### src/rtl/dvp_pkg.sv
// Shared definitions for the DVP capture path: FSM encoding, vsync edge helpers
// and the RGB565 colour-bar table used by the optional test pattern.
package dvp_pkg;

    typedef enum logic [1:0] {
        ST_IDLE    = 2'd0,
        ST_WAIT_FS = 2'd1,
        ST_ACTIVE  = 2'd2,
        ST_SKIP    = 2'd3
    } state_t;

    localparam int SKIP_W = 4;

    // Index 0 sits at the LSB end: white, yellow, cyan, green, magenta, red, blue, black.
    localparam logic [7:0][15:0] BAR_RGB565 = {
        16'h0000, 16'h001F, 16'hF800, 16'hF81F,
        16'h07E0, 16'h07FF, 16'hFFE0, 16'hFFFF
    };

    // Frame start: vsync leaves its blanking level.
    function automatic logic is_fs(input logic vs_prev, input logic vs_cur, input logic vs_pol);
        return (vs_prev == vs_pol) && (vs_cur != vs_pol);
    endfunction

    // Frame end: vsync returns to its blanking level.
    function automatic logic is_fe(input logic vs_prev, input logic vs_cur, input logic vs_pol);
        return (vs_prev != vs_pol) && (vs_cur == vs_pol);
    endfunction

endpackage

### src/rtl/dvp_capture_win_beat_pack.sv
// Registers the raw DVP inputs once and packs bus beats into pixels, tracking
// the column of each completed pixel and flagging lines that end mid-pixel.
module dvp_beat_pack
    import dvp_pkg::*;
#(
    parameter int DATA_W        = 8,
    parameter int BYTES_PER_PIX = 2,
    parameter int X_W           = 12,
    parameter bit VS_POL        = 1'b1
) (
    input  logic                            i_clk,
    input  logic                            i_rst,
    input  logic                            i_vsync,
    input  logic                            i_href,
    input  logic [DATA_W-1:0]               i_din,
    output logic                            o_vsync,
    output logic [DATA_W*BYTES_PER_PIX-1:0] o_pixel,
    output logic                            o_done,
    output logic [X_W-1:0]                  o_col,
    output logic                            o_line_end,
    output logic                            o_line_err
);

    localparam int PIX_W = DATA_W * BYTES_PER_PIX;

    logic              r_vsync;
    logic              r_href;
    logic              r_href_d;
    logic [DATA_W-1:0] r_din;
    logic [1:0]        r_beat;
    logic [PIX_W-1:0]  r_acc;
    logic [X_W-1:0]    r_col;
    logic [PIX_W-1:0]  r_pixel;
    logic              r_done;
    logic [X_W-1:0]    r_col_out;
    logic              r_line_end;
    logic              r_line_err;

    logic [PIX_W+DATA_W-1:0] w_cat;
    logic [PIX_W-1:0]        w_shift;
    logic                    w_last;

    // First beat ends up in the MS part after the final shift.
    assign w_cat   = {r_acc, r_din};
    assign w_shift = w_cat[PIX_W-1:0];
    assign w_last  = (r_beat == 2'(BYTES_PER_PIX - 1));

    always_ff @(posedge i_clk) begin
        if (i_rst) begin
            r_vsync    <= ~VS_POL;
            r_href     <= 1'b0;
            r_href_d   <= 1'b0;
            r_din      <= '0;
            r_beat     <= '0;
            r_acc      <= '0;
            r_col      <= '0;
            r_pixel    <= '0;
            r_done     <= 1'b0;
            r_col_out  <= '0;
            r_line_end <= 1'b0;
            r_line_err <= 1'b0;
        end else begin
            r_vsync    <= i_vsync;
            r_href     <= i_href;
            r_din      <= i_din;
            r_href_d   <= r_href;
            r_done     <= 1'b0;
            r_line_end <= 1'b0;
            r_line_err <= 1'b0;
            if (r_href) begin
                r_acc <= w_shift;
                if (w_last) begin
                    r_pixel   <= w_shift;
                    r_done    <= 1'b1;
                    r_col_out <= r_col;
                    r_col     <= r_col + X_W'(1);
                    r_beat    <= '0;
                end else begin
                    r_beat <= r_beat + 2'd1;
                end
            end else begin
                r_beat <= '0;
                r_col  <= '0;
                if (r_href_d) begin
                    r_line_end <= 1'b1;
                    r_line_err <= (r_beat != 2'd0);
                end
            end
        end
    end

    assign o_vsync    = r_vsync;
    assign o_pixel    = r_pixel;
    assign o_done     = r_done;
    assign o_col      = r_col_out;
    assign o_line_end = r_line_end;
    assign o_line_err = r_line_err;

endmodule

### src/rtl/dvp_capture_win.sv
// DVP capture with runtime crop window and frame decimation, sop/eop framed output.
// Optional colour-bar test pattern with tp_sel input when DVP_TEST_PATTERN_EN is defined.
//
//   state      | meaning
//   IDLE       | capture disabled, waiting for cap_en
//   WAIT_FS    | armed, waiting for a frame start to latch the window
//   ACTIVE     | capturing the current frame
//   SKIP       | dropping frames until the skip counter runs out
module dvp_capture_win
    import dvp_pkg::*;
#(
    parameter int DATA_W        = 8,
    parameter int BYTES_PER_PIX = 2,
    parameter int X_W           = 12,
    parameter int Y_W           = 12,
    parameter bit VS_POL        = 1'b1,
    parameter int FCNT_W        = 8
) (
    input  logic                            i_clk,
    input  logic                            i_rst,
    input  logic                            i_cap_en,
    input  logic                            i_cmos_vsync,
    input  logic                            i_cmos_href,
    input  logic [DATA_W-1:0]               i_cmos_din,
    input  logic [X_W-1:0]                  i_win_x0,
    input  logic [X_W-1:0]                  i_win_w,
    input  logic [Y_W-1:0]                  i_win_y0,
    input  logic [Y_W-1:0]                  i_win_h,
    input  logic [SKIP_W-1:0]               i_skip_n,
`ifdef DVP_TEST_PATTERN_EN
    input  logic                            i_tp_sel,
`endif
    output logic [DATA_W*BYTES_PER_PIX-1:0] o_pixel,
    output logic                            o_pixel_vld,
    output logic                            o_pixel_sop,
    output logic                            o_pixel_eop,
    output logic [FCNT_W-1:0]               o_frame_cnt,
    output logic                            o_frame_err,
    output logic                            o_line_err
);

    localparam int PIX_W = DATA_W * BYTES_PER_PIX;

    logic             w_vs;
    logic [PIX_W-1:0] w_pix;
    logic             w_done;
    logic [X_W-1:0]   w_col;
    logic             w_line_end;
    logic             w_line_err;

    dvp_beat_pack #(
        .DATA_W        (DATA_W),
        .BYTES_PER_PIX (BYTES_PER_PIX),
        .X_W           (X_W),
        .VS_POL        (VS_POL)
    ) u_beat_pack (
        .i_clk      (i_clk),
        .i_rst      (i_rst),
        .i_vsync    (i_cmos_vsync),
        .i_href     (i_cmos_href),
        .i_din      (i_cmos_din),
        .o_vsync    (w_vs),
        .o_pixel    (w_pix),
        .o_done     (w_done),
        .o_col      (w_col),
        .o_line_end (w_line_end),
        .o_line_err (w_line_err)
    );

    state_t            r_state;
    logic              r_vs_d;
    logic [Y_W-1:0]    r_line;
    logic [X_W-1:0]    r_x0;
    logic [X_W-1:0]    r_w;
    logic [Y_W-1:0]    r_y0;
    logic [Y_W-1:0]    r_h;
    logic [SKIP_W-1:0] r_skip_lat;
    logic [SKIP_W-1:0] r_skip_cnt;
    logic              r_sop_seen;
    logic              r_eop_seen;
    logic [PIX_W-1:0]  r_pixel;
    logic              r_vld;
    logic              r_sop;
    logic              r_eop;
    logic [FCNT_W-1:0] r_frame_cnt;
    logic              r_frame_err;
    logic              r_line_err;

    logic             w_fs;
    logic             w_fe;
    logic [X_W-1:0]   w_dx;
    logic [Y_W-1:0]   w_dy;
    logic             w_in;
    logic             w_sop;
    logic             w_eop;
    logic             w_emit;
    logic             w_latch;
    logic [PIX_W-1:0] w_pix_sel;

    assign w_fs = is_fs(r_vs_d, w_vs, VS_POL);
    assign w_fe = is_fe(r_vs_d, w_vs, VS_POL);

    // Explicit lower bound keeps positions left/above the window from wrapping in.
    assign w_dx  = w_col - r_x0;
    assign w_dy  = r_line - r_y0;
    assign w_in  = (w_col >= r_x0) && (w_dx < r_w) && (r_line >= r_y0) && (w_dy < r_h);
    assign w_sop = (w_col == r_x0) && (r_line == r_y0);
    assign w_eop = (w_col == r_x0 + r_w - X_W'(1)) && (r_line == r_y0 + r_h - Y_W'(1));
    assign w_emit = w_done && w_in && (r_state == ST_ACTIVE);

    assign w_latch = i_cap_en && w_fs &&
                     ((r_state == ST_WAIT_FS) || ((r_state == ST_SKIP) && (r_skip_cnt == '0)));

`ifdef DVP_TEST_PATTERN_EN
    logic [15:0]      w_bar16;
    logic [PIX_W-1:0] w_bar;

    assign w_bar16 = BAR_RGB565[w_dx[X_W-1 -: 3]];

    always_comb begin
        w_bar = '0;
        for (int i = 0; i < PIX_W; i++) begin
            w_bar[PIX_W-1-i] = w_bar16[15 - (i % 16)];
        end
    end

    assign w_pix_sel = i_tp_sel ? w_bar : w_pix;
`else
    assign w_pix_sel = w_pix;
`endif

    always_ff @(posedge i_clk) begin
        if (i_rst) begin
            r_state     <= ST_IDLE;
            r_vs_d      <= ~VS_POL;
            r_line      <= '0;
            r_x0        <= '0;
            r_w         <= '0;
            r_y0        <= '0;
            r_h         <= '0;
            r_skip_lat  <= '0;
            r_skip_cnt  <= '0;
            r_sop_seen  <= 1'b0;
            r_eop_seen  <= 1'b0;
            r_pixel     <= '0;
            r_vld       <= 1'b0;
            r_sop       <= 1'b0;
            r_eop       <= 1'b0;
            r_frame_cnt <= '0;
            r_frame_err <= 1'b0;
            r_line_err  <= 1'b0;
        end else begin
            r_vs_d      <= w_vs;
            r_vld       <= 1'b0;
            r_sop       <= 1'b0;
            r_eop       <= 1'b0;
            r_frame_err <= 1'b0;
            r_line_err  <= w_line_err;

            if (w_fs) begin
                r_line <= '0;
            end else if (w_line_end) begin
                r_line <= r_line + Y_W'(1);
            end

            if (w_done) begin
                r_pixel <= w_pix_sel;
            end

            if (w_emit) begin
                r_vld <= 1'b1;
                r_sop <= w_sop;
                r_eop <= w_eop;
                if (w_sop) r_sop_seen <= 1'b1;
                if (w_eop) begin
                    r_eop_seen  <= 1'b1;
                    r_frame_cnt <= r_frame_cnt + FCNT_W'(1);
                end
            end

            if (w_latch) begin
                r_x0       <= i_win_x0;
                r_w        <= i_win_w;
                r_y0       <= i_win_y0;
                r_h        <= i_win_h;
                r_skip_lat <= i_skip_n;
                r_sop_seen <= 1'b0;
                r_eop_seen <= 1'b0;
            end

            if (!i_cap_en) begin
                r_state <= ST_IDLE;
            end else begin
                case (r_state)
                    ST_IDLE:    r_state <= ST_WAIT_FS;
                    ST_WAIT_FS: if (w_fs) r_state <= ST_ACTIVE;
                    ST_ACTIVE: begin
                        if (w_fe) begin
                            r_frame_err <= r_sop_seen && !r_eop_seen;
                            if (r_skip_lat == '0) begin
                                r_state <= ST_WAIT_FS;
                            end else begin
                                r_state    <= ST_SKIP;
                                r_skip_cnt <= r_skip_lat;
                            end
                        end
                    end
                    ST_SKIP: begin
                        if (w_fs) begin
                            if (r_skip_cnt == '0) r_state <= ST_ACTIVE;
                            else                  r_skip_cnt <= r_skip_cnt - SKIP_W'(1);
                        end
                    end
                    default: r_state <= ST_IDLE;
                endcase
            end
        end
    end

    assign o_pixel     = r_pixel;
    assign o_pixel_vld = r_vld;
    assign o_pixel_sop = r_sop;
    assign o_pixel_eop = r_eop;
    assign o_frame_cnt = r_frame_cnt;
    assign o_frame_err = r_frame_err;
    assign o_line_err  = r_line_err;

endmodule

### config.mk
export PLATFORM = asap7
export DESIGN_NAME = dvp_capture_win
export DESIGN_NICKNAME = d
export VERILOG_FILES = /design/src/rtl/dvp_pkg.sv /design/src/rtl/dvp_capture_win_beat_pack.sv /design/src/rtl/dvp_capture_win.sv
export SDC_FILE = /design/constraint.sdc
export NUM_CORES = 1
export LEC_CHECK = 0
export ABC_AREA = 1
export BUFFER_PORTS_ARGS = -buffer_cell BUFx2_ASAP7_75t_R
export CAP_MARGIN = 0
export CELL_PAD_IN_SITES_DETAIL_PLACEMENT = 1
export CELL_PAD_IN_SITES_GLOBAL_PLACEMENT = 1
export CORE_UTILIZATION = 30
export CORNER = BC
export DETAILED_ROUTE_END_ITERATION = 10
export PLACE_DENSITY = 0.67
export SLEW_MARGIN = 20
export SYNTH_ARGS = -nofsm -noshare
export SYNTH_HDL_FRONTEND = slang
export SYNTH_SLANG_ARGS = --single-unit
### constraint.sdc
# times in ps, capacitances in fF
create_clock -name i_clk -period 510 [get_ports i_clk]
set_clock_uncertainty 15 [all_clocks]
set_input_delay 0 -clock i_clk [delete_from_list [all_inputs] [get_ports i_clk]]
set_output_delay 0 -clock i_clk [all_outputs]
set_load 3 [all_outputs]
=== Word level (Yosys, flattened, before mapping) ===
Index checks and enable logic that the tools add are counted.

* Bits in registers: 166
* Input bits: 65
* Output and inout port bits: 29
* Word-level logic and storage cells: 115

* $add $sub $neg: 11
* Magnitude comparators: 4
* Reduce and logical (&&, ||, !) cells: 34
* Bitwise operators: 8
* Multiplexer cells: 14
* Eq/ne operators: 14

{| class="wikitable"
|+ Operators by type and width
! operator !! count
|-
| 12-bit equality test || 4
|-
| 12-bit by 1-bit adder with 12-bit output, second input constant || 2
|-
| 12-bit adder || 2
|-
| 12-bit greater-or-equal comparator || 2
|-
| 12-bit < comparator || 2
|-
| 12-bit by 1-bit subtractor with 12-bit output, second input constant || 2
|-
| 12-bit subtractor || 2
|-
| 4-bit 2-to-1 mux || 4
|-
| 1-bit logical AND || 13
|-
| 2-bit OR reduction || 6
|-
| 2-bit 2-to-1 mux || 5
|-
| 2-bit != test, second input constant || 5
|-
| 8-bit by 1-bit adder with 8-bit output, second input constant || 1
|-
| 4-bit logical NOT || 2
|-
| 1-bit NOT || 8
|-
| 2-bit one-hot mux with 4 select lines || 1
|-
| 4-bit one-hot mux with 2 select lines || 1
|-
| 2-bit AND reduction || 3
|-
| 6-bit AND reduction || 1
|-
| 3-bit OR reduction || 2
|-
| 2-bit by 1-bit equality test with 1-bit output, second input constant || 2
|-
| 2-bit equality test, second input constant || 2
|-
| 4-bit AND reduction || 1
|-
| 2-bit nonzero test || 2
|-
| other kinds (8) || 10
|}

=== Depth between registers and ports, before layout ===
Gate-level depths: netlist of the first run.

* Depth in word-level cells: 9
* Depth in mapped cells: 22
* Gate-level depth less buffers: 22

=== By module ===
From an unflattened synthesis of the first run, not the netlist that was laid out.

* Cells, all modules: 1398
* Area, all modules: 166.839 µm²

{| class="wikitable"
|+ Modules (own cells, without submodules)
! module !! cells an instance !! seq. area each (µm²) !! times used !! area an instance (µm²)
|-
| dvp_capture_win || 1126 || 29.743 || 1 || 130.331
|-
| dvp_beat_pack || 272 || 18.662 || 1 || 36.508
|}

=== Worst setup path after synthesis of the first run ===
No wires, ideal clock.

* Kind: reg2reg
* Start: register u_beat_pack.r_col_out[1], in the netlist u_beat_pack.o_col[1]
* End: register r_frame_cnt[0], in the netlist o_frame_cnt[0]
* Path buffers: 1
* Required time: 479.7 ps
* Slack: 93.3 ps
* Arrival: 386.3 ps
* Stages on the path, launching flop included: 23
* Library setup time: 15.3 ps
* Clock period less this slack: 416.7 ps
* Cells stage by stage: DFFHQNx1 > BUFx2 > INVx1 > FAx1 > INVx1 > FAx1 > INVx1 > NAND2x1 > AOI21x1 > XOR2x2 > NAND2x1 > NAND2x1 > NOR2x1 > AOI21x1 > OAI21x1 > INVx3 > NOR2x2 > NOR2x1 > NAND2x1 > NOR2x1 > NAND2x2 > NOR2x1 > NOR2x2

* Longest elaborated chain between the ends: 8
* Elaborated cells between the ends (all ways): 11
* Those cells by class: add/sub (1); order compare (2); eq/ne (1); reduce/logical (7)

{| class="wikitable"
|+ Ends and longest elaborated chain
! item !! line !! source
|-
| start: declaration || dvp_capture_win_beat_pack.sv:35 || <nowiki>logic [X_W-1:0] r_col_out;</nowiki>
|-
| start signal: assignment || dvp_capture_win_beat_pack.sv:75 || <nowiki>r_col_out <= r_col;</nowiki>
|-
| 12-bit subtractor || dvp_capture_win.sv:104 || <nowiki>assign w_dx = w_col - r_x0;</nowiki>
|-
| 12-bit < comparator || dvp_capture_win.sv:106 || <nowiki>assign w_in = (w_col >= r_x0) && (w_dx < r_w) && (r_line >= r_y0) && (w_dy < r_h);</nowiki>
|-
| 1-bit logical AND (3 in series) || dvp_capture_win.sv:106 ||
|-
| 1-bit logical AND (2 in series) || dvp_capture_win.sv:109 || <nowiki>assign w_emit = w_done && w_in && (r_state == ST_ACTIVE);</nowiki>
|-
| 2-bit AND reduction (no line) (*) || -- ||
|-
| end signal: assignment || dvp_capture_win.sv:177 || <nowiki>r_frame_cnt <= r_frame_cnt + FCNT_W'(1);</nowiki>
|-
| end: declaration || dvp_capture_win.sv:85 || <nowiki>logic [FCNT_W-1:0] r_frame_cnt;</nowiki>
|}

Mark *: on every way between the ends. The rest lies on a longest branch, timed or not.
A chain may end at the register's enable or synchronous reset.

=== Worst setup path after layout of the first run ===
Ends and elaborated chain as after synthesis.

==> results.sh, run 1 <==
export IMPL_die_h_um=26.2
export IMPL_finalHoldViolCount=0
export IMPL_worstSetupPathType="reg2reg"
export IMPL_cts_tree="done"
export IMPL_crit_path_end_kind="register"
export IMPL_drv_slew=0
export IMPL_fin_tns_setup_ps=0
export IMPL_worst_pin_slew_ps=181
export IMPL_drt_total_wl_um=4300
export IMPL_vias=13477
export IMPL_io_pins=94
export IMPL_min_delay_path_depth=7
export IMPL_grt_max_degree=58
export IMPL_overflow=0
export IMPL_fp_dieArea_um2=688
export IMPL_core_um2=581
export IMPL_cts_buffers=17
export IMPL_wl_m3_um=2240
export IMPL_crit_arrival_ps=489
export IMPL_grt_usage_pct=7.53
export IMPL_yosys_warnings=1
export IMPL_final_cells=2100
export IMPL_multiInputGateArea_um2=111
export IMPL_synth_seq_area_share_pct=27.5
export IMPL_synth_top_cells_by_count="INVx1 (228), NAND2x1 (218), DFFHQNx1 (166)"
export IMPL_synth_cell_type_count=39
export IMPL_syn_instance_count=1479
export IMPL_synth_area_per_cell_um2=0.119
export IMPL_htreeDepth=4
export IMPL_clockBufferDepth=2
export IMPL_fill_cells=3630
export IMPL_m2Wirelength_um=1800
export IMPL_synth_fp_nets=1550
export IMPL_syn_cell_area_um2=176
export IMPL_synth_seq_cells=166
export IMPL_ff2ff_path_depth=21
export IMPL_critPathRequiredTime_ps=544
export IMPL_irDropWorstVdd_mv=3.18
export IMPL_r2r_start="u_beat_pack.o_col[1]$_SDFFE_PP0P_"
export IMPL_path_clk_slew_ps=14
export IMPL_synth_area_leaders="DFFHQNx1 (27%), NAND2x1 (11%), XOR2x2 (6.5%)"
export IMPL_min_period_ps=455
export IMPL_ant_nets=0
export IMPL_leakage_nw=149
export IMPL_yosysMostFrequentCell="INVx1"
export IMPL_wl_m4_um=188
export IMPL_firstDrtPassIters=4
export IMPL_crit_path_start_kind="register"
export IMPL_hold_class="in2reg"
export IMPL_ctsResizeCount=0
export IMPL_grt_pass1_wl_um=6730
export IMPL_start_util_pct=30.3
export IMPL_rrSetupSlack_ps=55
export IMPL_vias_per_cell=6.42
export IMPL_synthDominantCellAreaShare_pct=27.5
export IMPL_final_layout_size_suffix_gt1_share_pct=44.0
export IMPL_drcViolationCount=0
export IMPL_die_w_um=26.2
export IMPL_regArea_um2=48.4
export IMPL_cts_sinks=166
export IMPL_ys_async_sr_fraction_pct=0
export IMPL_slew_headroom_pct=43.5
export IMPL_root_buffer="BUFx8"
export IMPL_grt_pass1_vias=13334
export IMPL_maxCapViolCount=0
export IMPL_rsz0062_at_grt="false"
export IMPL_gp_congestion=0.550
export IMPL_clk_latency_ps=65
export IMPL_hold_path_end="r_y0[0]$_SDFFE_PP0P_"
export IMPL_dp_cells=1688
export IMPL_timing_final_crit_share_pct=89.2
export IMPL_final_nets=1980
export IMPL_diodes=0
export IMPL_numPortBuffers=93
export IMPL_setup_viol=0
export IMPL_cp_max_fo=8
export IMPL_r2r_end="o_frame_cnt[0]$_SDFFE_PP0P_"
export IMPL_synth_ff_type="DFFHQNx1"
export IMPL_pwr_density_cell_nw_per_um2=6480
export IMPL_syn_to_final_growth_pct=24.8
export IMPL_dp_hpwl_um=2890
export IMPL_drtIter0Drc=219
export IMPL_max_freq_ghz=2.20
export IMPL_min_delay_start="i_win_y0[0]"
export IMPL_rows=89
export IMPL_yosysTopAreaCell="DFFHQNx1"
export IMPL_outcome="complete, no violations"
export IMPL_routedWlPerCell_um=2.05
==> stage by stage <==
| step | util [%] | setup slack (ps) | power, mW | hold WS (ps) | cell area [um^2] |
|---|---|---|---|---|---|
| finish | 37.8 | 55.2 | 1.43 | 2.89 | 220 |
| global route | 37.8 | 32.9 | 1.46 | 0.897 | 220 |
| CTS | 37.4 | 55.8 | 1.43 | -19.5 | 217 |
| detailed placement | 31.5 | 55.4 | 0.765 | -1.04 | 183 |
| global placement | 31.5 | 63.7 | 0.762 | -1.17 | 183 |
| floorplan | - | 93.3 | 0.733 | -12.8 | 176 |
==> critical path, cell delays in order (launching register included) <==
cell and delay [ps]:
DFFHQNx1 56, INVx1 27, FAx1 39, INVx1 28
FAx1 32, INVx1 22, NAND2x1 16, AOI21x1 16
XOR2x2 25, NAND2x1 12, NAND2x1 10, NOR2x1 10
AOI21x1 8, OAI21x1 18, INVx3 10, NOR2x2 10
NOR2x1 10, NAND2x1 11, NOR2x1 12, NAND2x2 23
NOR2x1 17, NOR2x2 8
==> cells in the final DEF (no fill, tap or decap), types with 5 or more instances in the layout <==
master and instances:
AND3x1 41, AOI21x1 91, OA21x2 28, AO21x1 54, XOR2x2 71, BUFx16f 16, NAND2x1 217, AO22x1 10
INVx1 227, NOR2x1 120, NOR3x1 19, INVx2 15, NOR2x2 16, DFFHQNx1 166, NAND2x2 12, OR2x2 5
AND2x2 60, OAI21x1 71, OA211x2 82, BUFx2 473, FAx1 6, XNOR2x2 32, NAND3x1 36
==> worst max-delay path by stage <==
stage / from / to / depth (start not counted)
3_3_place_gp: u_beat_pack.o_col[1]$_SDFFE_PP0P_ / o_frame_cnt[0]$_SDFFE_PP0P_ / 21
5_1_grt: u_beat_pack.o_col[1]$_SDFFE_PP0P_ / o_frame_cnt[0]$_SDFFE_PP0P_ / 21
3_5_place_dp: u_beat_pack.o_col[1]$_SDFFE_PP0P_ / o_frame_cnt[0]$_SDFFE_PP0P_ / 21
6_report: u_beat_pack.o_col[1]$_SDFFE_PP0P_ / o_frame_cnt[0]$_SDFFE_PP0P_ / 21
4_1_cts: u_beat_pack.o_col[1]$_SDFFE_PP0P_ / o_frame_cnt[0]$_SDFFE_PP0P_ / 21
2_1_floorplan: u_beat_pack.o_col[1]$_SDFFE_PP0P_ / o_frame_cnt[0]$_SDFFE_PP0P_ / 22
==> report_power, final <==
group          total [mW]  internal (mW)  switching, mW  leakage, nW
clock               0.619          0.338          0.280         7.25
combinational       0.300          0.141          0.158          114
sequential          0.508          0.500        0.00811         27.3
total                1.43          0.979          0.447          149
==> metal layers <==
metal | part of all wire, % | track usage (%) | up-vias
M7 | 0 | 0 | -
M1 | - | - | 5533
M5 | 1.6 | 1.27 | 0
M2 | 42 | 17.0 | 7491
M4 | 4.4 | 1.77 | 70
M6 | 0 | 0 | 0
M3 | 52 | 16.2 | 383
==> cells by family (layout without fill, tap and decap cells) <==
group	after synthesis	count (layout)	synth area share [%]
buffers and inverters	316	759	9.61
and+or+nand+nor	539	539	30.5
xor gates and xnor gates	107	107	9.77
AOI/OAI and AO/OA	342	342	21.8
DFF	166	166	27.5
adders and majority gates	9	9	0.918
==> area by class of cell <==
class                           instances  area share, %
Multi-Input combinational cell        997           50.4
Sequential cell                       166           22.0
Timing Repair Buffer                  479           16.0
Inverter                              248           5.12
Clock buffer                           18           2.47
Tap cell                              178           2.36
Clock inverter                         14           1.62
==> timing repair <==
item,CTS,global route
setup endpoints to repair,0,0
setup buffers,0,0
hold buffers,346,34
hold endpoints to repair,97,17
Power figures use the tool's default switching activity.
==> run 2: changes to the inputs <==
==> constraint.sdc (replaced) <==
# times in ps, capacitances in fF
create_clock -name i_clk -period 510 [get_ports i_clk]
set_clock_uncertainty 15 [all_clocks]
set_input_delay 25.5 -clock i_clk [delete_from_list [all_inputs] [get_ports i_clk]]
set_output_delay 25.5 -clock i_clk [all_outputs]
set_load 3 [all_outputs]
==> results.sh, run 2 (synthesis results as in run 1) <==
export IMPL_finalHoldViolCount=0
export IMPL_drt_total_wl_um=3810
export IMPL_slowest_stage="DFFHQNx1"
export IMPL_maxCapViolCount=0
export IMPL_slew_headroom_pct=32.4
export IMPL_grt_pass1_vias=12464
export IMPL_path_clk_slew_ps=15
export IMPL_hold_ws_ps=1.74
export IMPL_setup_viol=0
export IMPL_cts_buffers=17
export IMPL_firstDrtPassIters=3
export IMPL_gp_congestion=0.550
export IMPL_path_depth=21
export IMPL_timing_final_crit_share_pct=88.9
export IMPL_rsz0062_at_grt="false"
export IMPL_final_nets=1820
export IMPL_numPortBuffers=93
export IMPL_drcViolationCount=0
export IMPL_dp_slack_ps=55.9
export IMPL_cts_tree="done"
export IMPL_htreeDepth=4
export IMPL_critPathRequiredTime_ps=544
export IMPL_vias=12530
export IMPL_irDropWorstVdd_mv=3.24
export IMPL_max_freq_ghz=2.21
export IMPL_ff2ff_path_depth=21
export IMPL_rows=89
export IMPL_drv_slew=0
export IMPL_syn_to_final_growth_pct=18.1
export IMPL_core_um2=581
export IMPL_diodes=0
export IMPL_crit_chain="INVx1, FAx1, INVx1, FAx1, INVx1, NAND2x1, AOI21x1, XOR2x2, NAND2x1, NAND2x1, NOR2x1, AOI21x1, OAI21x1, INVx3, NOR2x2, NOR2x1, NAND2x1, NOR2x1, NAND2x2, NOR2x1, NOR2x2"
export IMPL_final_common_cell="BUFx2"
export IMPL_pwr_density_cell_nw_per_um2=6740
export IMPL_clkPwrFrac_pct=44.5
export IMPL_hold_class="in2reg"
export IMPL_cts_sinks=166
export IMPL_min_period_ps=453
export IMPL_cp_slowest_stage_delay_ps=57
export IMPL_worst_slack_ps=56.7
export IMPL_seqPwrFrac_pct=36.2
export IMPL_drtIter0Drc=211
export IMPL_fill_cells=3482
export IMPL_cp_top_family="simple AND/OR/NAND/NOR gates"
export IMPL_final_layout_size_suffix_gt1_share_pct=38.9
export IMPL_post_route_util_pct=35.8
export IMPL_r2r_end="o_frame_cnt[0]$_SDFFE_PP0P_"
export IMPL_multiInputGateArea_um2=111
export IMPL_clockBufferDepth=2
export IMPL_hold_path_end="u_beat_pack.r_din[2]$_SDFF_PP0_"
export IMPL_post_cts_setup_buffer_count=0
export IMPL_crit_arrival_ps=487
export IMPL_mostFrequentLayoutCells="BUFx2 (312), INVx1 (227), NAND2x1 (217)"
export IMPL_overflow=0
export IMPL_grt_pass1_wl_um=6080
export IMPL_min_delay_start="i_cmos_din[2]"
export IMPL_root_buffer="BUFx8"
export IMPL_start_util_pct=30.3
export IMPL_dp_hpwl_um=2870
export IMPL_fin_tns_setup_ps=0
export IMPL_outcome="complete, no violations"
export IMPL_leakage_nw=141
export IMPL_worstSetupPathType="reg2reg"
export IMPL_rrSetupSlack_ps=57
export IMPL_die_w_um=26.2
export IMPL_regArea_um2=48.4
export IMPL_clk_latency_ps=71
export IMPL_io_pins=94
export IMPL_fp_dieArea_um2=688
export IMPL_crit_path_end_kind="register"
export IMPL_die_h_um=26.2
export IMPL_p_int_mw=0.977
export IMPL_switching_power_mw=0.425
export IMPL_sw_frac_of_total_pct=30.3
export IMPL_cp_max_fo=8
export IMPL_grt_usage_pct=6.75
export IMPL_combPwrFrac_pct=19.3
export IMPL_path_buf_inv=4
export IMPL_min_delay_path_depth=6
export IMPL_r2r_start="u_beat_pack.o_col[1]$_SDFFE_PP0P_"
export IMPL_vias_per_cell=6.46
export IMPL_grt_max_degree=52
export IMPL_crit_path_start_kind="register"
export IMPL_worst_pin_slew_ps=216
export IMPL_ant_nets=0
export IMPL_routedWlPerCell_um=1.96
run 2: cell count changes in the layout (fill, tap and decap cells not counted), sizes merged:
cell | before | now
CKINVDC | 8 | 7
BUF | 497 | 337
run 2: metrics by stage:
| stage | instances | power, mW | cell area, um^2 |
|---|---|---|---|
| after CTS | 1931 | 1.41 | 207 |
| after floorplan | 1479 | 0.733 | 176 |
| final | 1939 | 1.40 | 208 |
| after detailed placement | 1689 | 0.765 | 183 |
| after global routing | 1939 | 1.44 | 208 |
| after global placement | 1689 | 0.763 | 183 |
run 2: final cells by class:
class / count / share of cell area [%]
multi-input combinational: 997 / 53.3
sequential: 166 / 23.3
timing repair buffer: 319 / 11.3
inverter: 248 / 5.42
clock buffer: 18 / 2.76
tap: 178 / 2.49
clock inverter: 13 / 1.49
run 2: power by group through the flow:
stage	registers [mW]	clock network [mW]	logic, mW
global placement	0.524	0	0.239
detailed placement	0.524	0	0.241
global route	0.508	0.648	0.283
CTS	0.509	0.630	0.270
floorplan	0.520	0	0.213
finish	0.508	0.624	0.270
run 2: timing repair:
action,in CTS,in global routing
endpoints found under the hold margin,81,8
gates resized for setup,0,0
hold buffers,211,8
run 2: layer usage:
metal,global-route usage (%),vias up,wire (um)
M1,-,5213,-
M2,16.0,6937,1680
M3,13.8,318,1900
M4,1.58,62,177
M5,1.28,0,57
M6,0,0,0
M7,0,-,0
run 2: worst reg2reg max path, stage delays in order (launching register included):
cell and delay [ps]:
DFFHQNx1 57, INVx1 28, FAx1 40, INVx1 28, FAx1 32, INVx1 22
NAND2x1 16, AOI21x1 16, XOR2x2 26, NAND2x1 13, NAND2x1 10, NOR2x1 10
AOI21x1 9, OAI21x1 19, INVx3 11, NOR2x2 10, NOR2x1 9, NAND2x1 10
NOR2x1 12, NAND2x2 23, NOR2x1 19, NOR2x2 9
run 2: worst max-delay path by stage:
| stage | slack, ps | to | start |
|---|---|---|---|
| after floorplan | 93 | o_frame_cnt[0]$_SDFFE_PP0P_ | u_beat_pack.o_col[1]$_SDFFE_PP0P_ |
| after global routing | 31 | o_frame_cnt[0]$_SDFFE_PP0P_ | u_beat_pack.o_col[1]$_SDFFE_PP0P_ |
| after CTS | 52 | o_frame_cnt[0]$_SDFFE_PP0P_ | u_beat_pack.o_col[1]$_SDFFE_PP0P_ |
| final | 57 | o_frame_cnt[0]$_SDFFE_PP0P_ | u_beat_pack.o_col[1]$_SDFFE_PP0P_ |
| after global placement | 64 | o_frame_cnt[0]$_SDFFE_PP0P_ | u_beat_pack.o_col[1]$_SDFFE_PP0P_ |
| after detailed placement | 56 | o_frame_cnt[0]$_SDFFE_PP0P_ | u_beat_pack.o_col[1]$_SDFFE_PP0P_ |
==> run 3: changes to the inputs <==
PLACE_DENSITY = default   (was 0.67)
PLACE_DENSITY_LB_ADDON = 0.1   (was default)
clock period = 430 ps   (was 510 ps; I/O delays follow)
==> results.sh, run 3 (synthesis results as in run 1) <==
export IMPL_pwr_density_cell_nw_per_um2=7900
export IMPL_drtIter0Drc=178
export IMPL_hold_ws_ps=3.30
export IMPL_m4_usage_pct=1.71
export IMPL_firstDrtPassIters=3
export IMPL_cp_max_fo=8
export IMPL_grt_pass1_wl_um=6190
export IMPL_cts_buffers=17
export IMPL_die_w_um=26.2
export IMPL_slew_headroom_pct=60.4
export IMPL_die_h_um=26.2
export IMPL_crit_path_start_kind="register"
export IMPL_mostFrequentLayoutCells="BUFx2 (367), INVx1 (227), NAND2x1 (217)"
export IMPL_io_pins=94
export IMPL_drt_total_wl_um=3870
export IMPL_leakage_nw=146
export IMPL_timing_final_crit_share_pct=94.8
export IMPL_crit_arrival_ps=445
export IMPL_setup_viol=0
export IMPL_final_layout_size_suffix_gt1_share_pct=41.2
export IMPL_p_total_mw=1.69
export IMPL_syn_to_final_growth_pct=21.6
export IMPL_final_nets=1886
export IMPL_grt_util_m3_pct=14.3
export IMPL_rsz0062_at_grt="false"
export IMPL_dp_cells=1698
export IMPL_min_period_ps=407
export IMPL_switching_power_mw=0.542
export IMPL_grt_pass1_vias=12553
export IMPL_worstSetupPathType="reg2reg"
export IMPL_clk_latency_ps=72
export IMPL_fin_tns_setup_ps=0
export IMPL_numPortBuffers=93
export IMPL_clockBufferDepth=2
export IMPL_min_delay_path_depth=6
export IMPL_maxCapViolCount=0
export IMPL_irDropWorstVdd_mv=3.21
export IMPL_rows=89
export IMPL_crit_path_end_kind="register"
export IMPL_m2_usage_pct=16.2
export IMPL_final_common_cell="BUFx2"
export IMPL_diodes=0
export IMPL_final_cells=2006
export IMPL_outcome="complete, no violations"
export IMPL_sw_frac_of_total_pct=32.0
export IMPL_top_usage_layer="M2"
export IMPL_fp_dieArea_um2=688
export IMPL_worst_pin_slew_ps=127
export IMPL_worst_slack_ps=22.5
export IMPL_dp_hpwl_um=2970
export IMPL_vias_per_cell=6.24
export IMPL_overflow=0
export IMPL_dp_slack_ps=22.4
export IMPL_hold_class="in2reg"
export IMPL_path_clk_slew_ps=13
export IMPL_root_buffer="BUFx8"
export IMPL_combPwrFrac_pct=19.4
export IMPL_grt_max_degree=47
export IMPL_clkPwrFrac_pct=45.1
export IMPL_drcViolationCount=0
export IMPL_start_util_pct=30.3
export IMPL_grt_usage_pct=7.02
export IMPL_max_freq_ghz=2.45
export IMPL_ant_nets=0
export IMPL_ff2ff_path_depth=22
export IMPL_routedWlPerCell_um=1.93
export IMPL_drv_slew=0
export IMPL_cts_sinks=166
export IMPL_seqPwrFrac_pct=35.5
export IMPL_final_cell_area_um2=214
export IMPL_htreeDepth=4
export IMPL_critPathRequiredTime_ps=468
export IMPL_vias=12514
export IMPL_cts_tree="done"
export IMPL_post_route_util_pct=36.9
export IMPL_gp_congestion=0.540
export IMPL_place_area_um2=184
export IMPL_finalHoldViolCount=0
export IMPL_core_um2=581
export IMPL_p_int_mw=1.15
[run 3: changes by cell type in the layout (fill, tap and decap cells not counted), sizes merged]
cell,delta
CKINVDC,+5
BUF,+65
INV,-3
[run 3: timing repair]
| action | 4_1_cts | 5_1_grt |
|---|---|---|
| hold endpoints to repair | 87 | 9 |
| setup buffers | 0 | 2 |
| hold buffers | 265 | 9 |
| setup endpoints to repair | 0 | 7 |
| gates resized for setup | 0 | 1 |
[run 3: path summary, 6_finish.rpt]
check                                              from                           to  slack, ps
worst min-delay path                         i_win_w[0]          r_w[0]$_SDFFE_PP0P_          3
worst max register to register     r_x0[0]$_SDFFE_PP0P_  o_frame_cnt[0]$_SDFFE_PP0P_         23
worst min register to register  o_pixel[2]$_SDFFE_PP0P_      o_pixel[2]$_SDFFE_PP0P_         20
worst max-delay path               r_x0[0]$_SDFFE_PP0P_  o_frame_cnt[0]$_SDFFE_PP0P_         23
[run 3: power by group through the flow]
stage                     combinational (mW)  clock [mW]  sequential, mW
after global routing                   0.348       0.799           0.601
after global placement                 0.286           0           0.621
after detailed placement               0.288           0           0.621
final                                  0.329       0.763           0.602
after CTS                              0.332       0.778           0.602
after floorplan                        0.252           0           0.617
[run 3: final cells by class]
type	instances	area, um^2
fill	3574	367
multi-input combinational	997	111
timing repair buffer	385	28.6
clock buffer	17	5.31
clock inverter	15	4.67
inverter	248	11.3
sequential	166	48.4
tap	178	5.19
[run 3: metal layers]
layer	wire (um)	up-vias	share of wire, %
M7	0	-	0
M6	0	0	0
M5	88	0	2.3
M4	110	92	2.8
M3	1910	217	49
M2	1770	6857	46
M1	-	5348	-
[run 3: worst max-delay path, cell delays in order, from the launching register on]
cell and delay [ps]:
DFFHQNx1 44, INVx1 11, NAND2x1 9, FAx1 20
INVx1 16, FAx1 26, INVx1 21, NAND2x1 16
AOI21x1 16, XOR2x2 25, NAND2x1 12, NAND2x1 10
NOR2x1 10, AOI21x1 9, OAI21x1 19, INVx3 10
NOR2x2 10, NOR2x1 9, NAND2x1 10, NOR2x1 12
NAND2x2 22, NOR2x1 18, NOR2x2 8
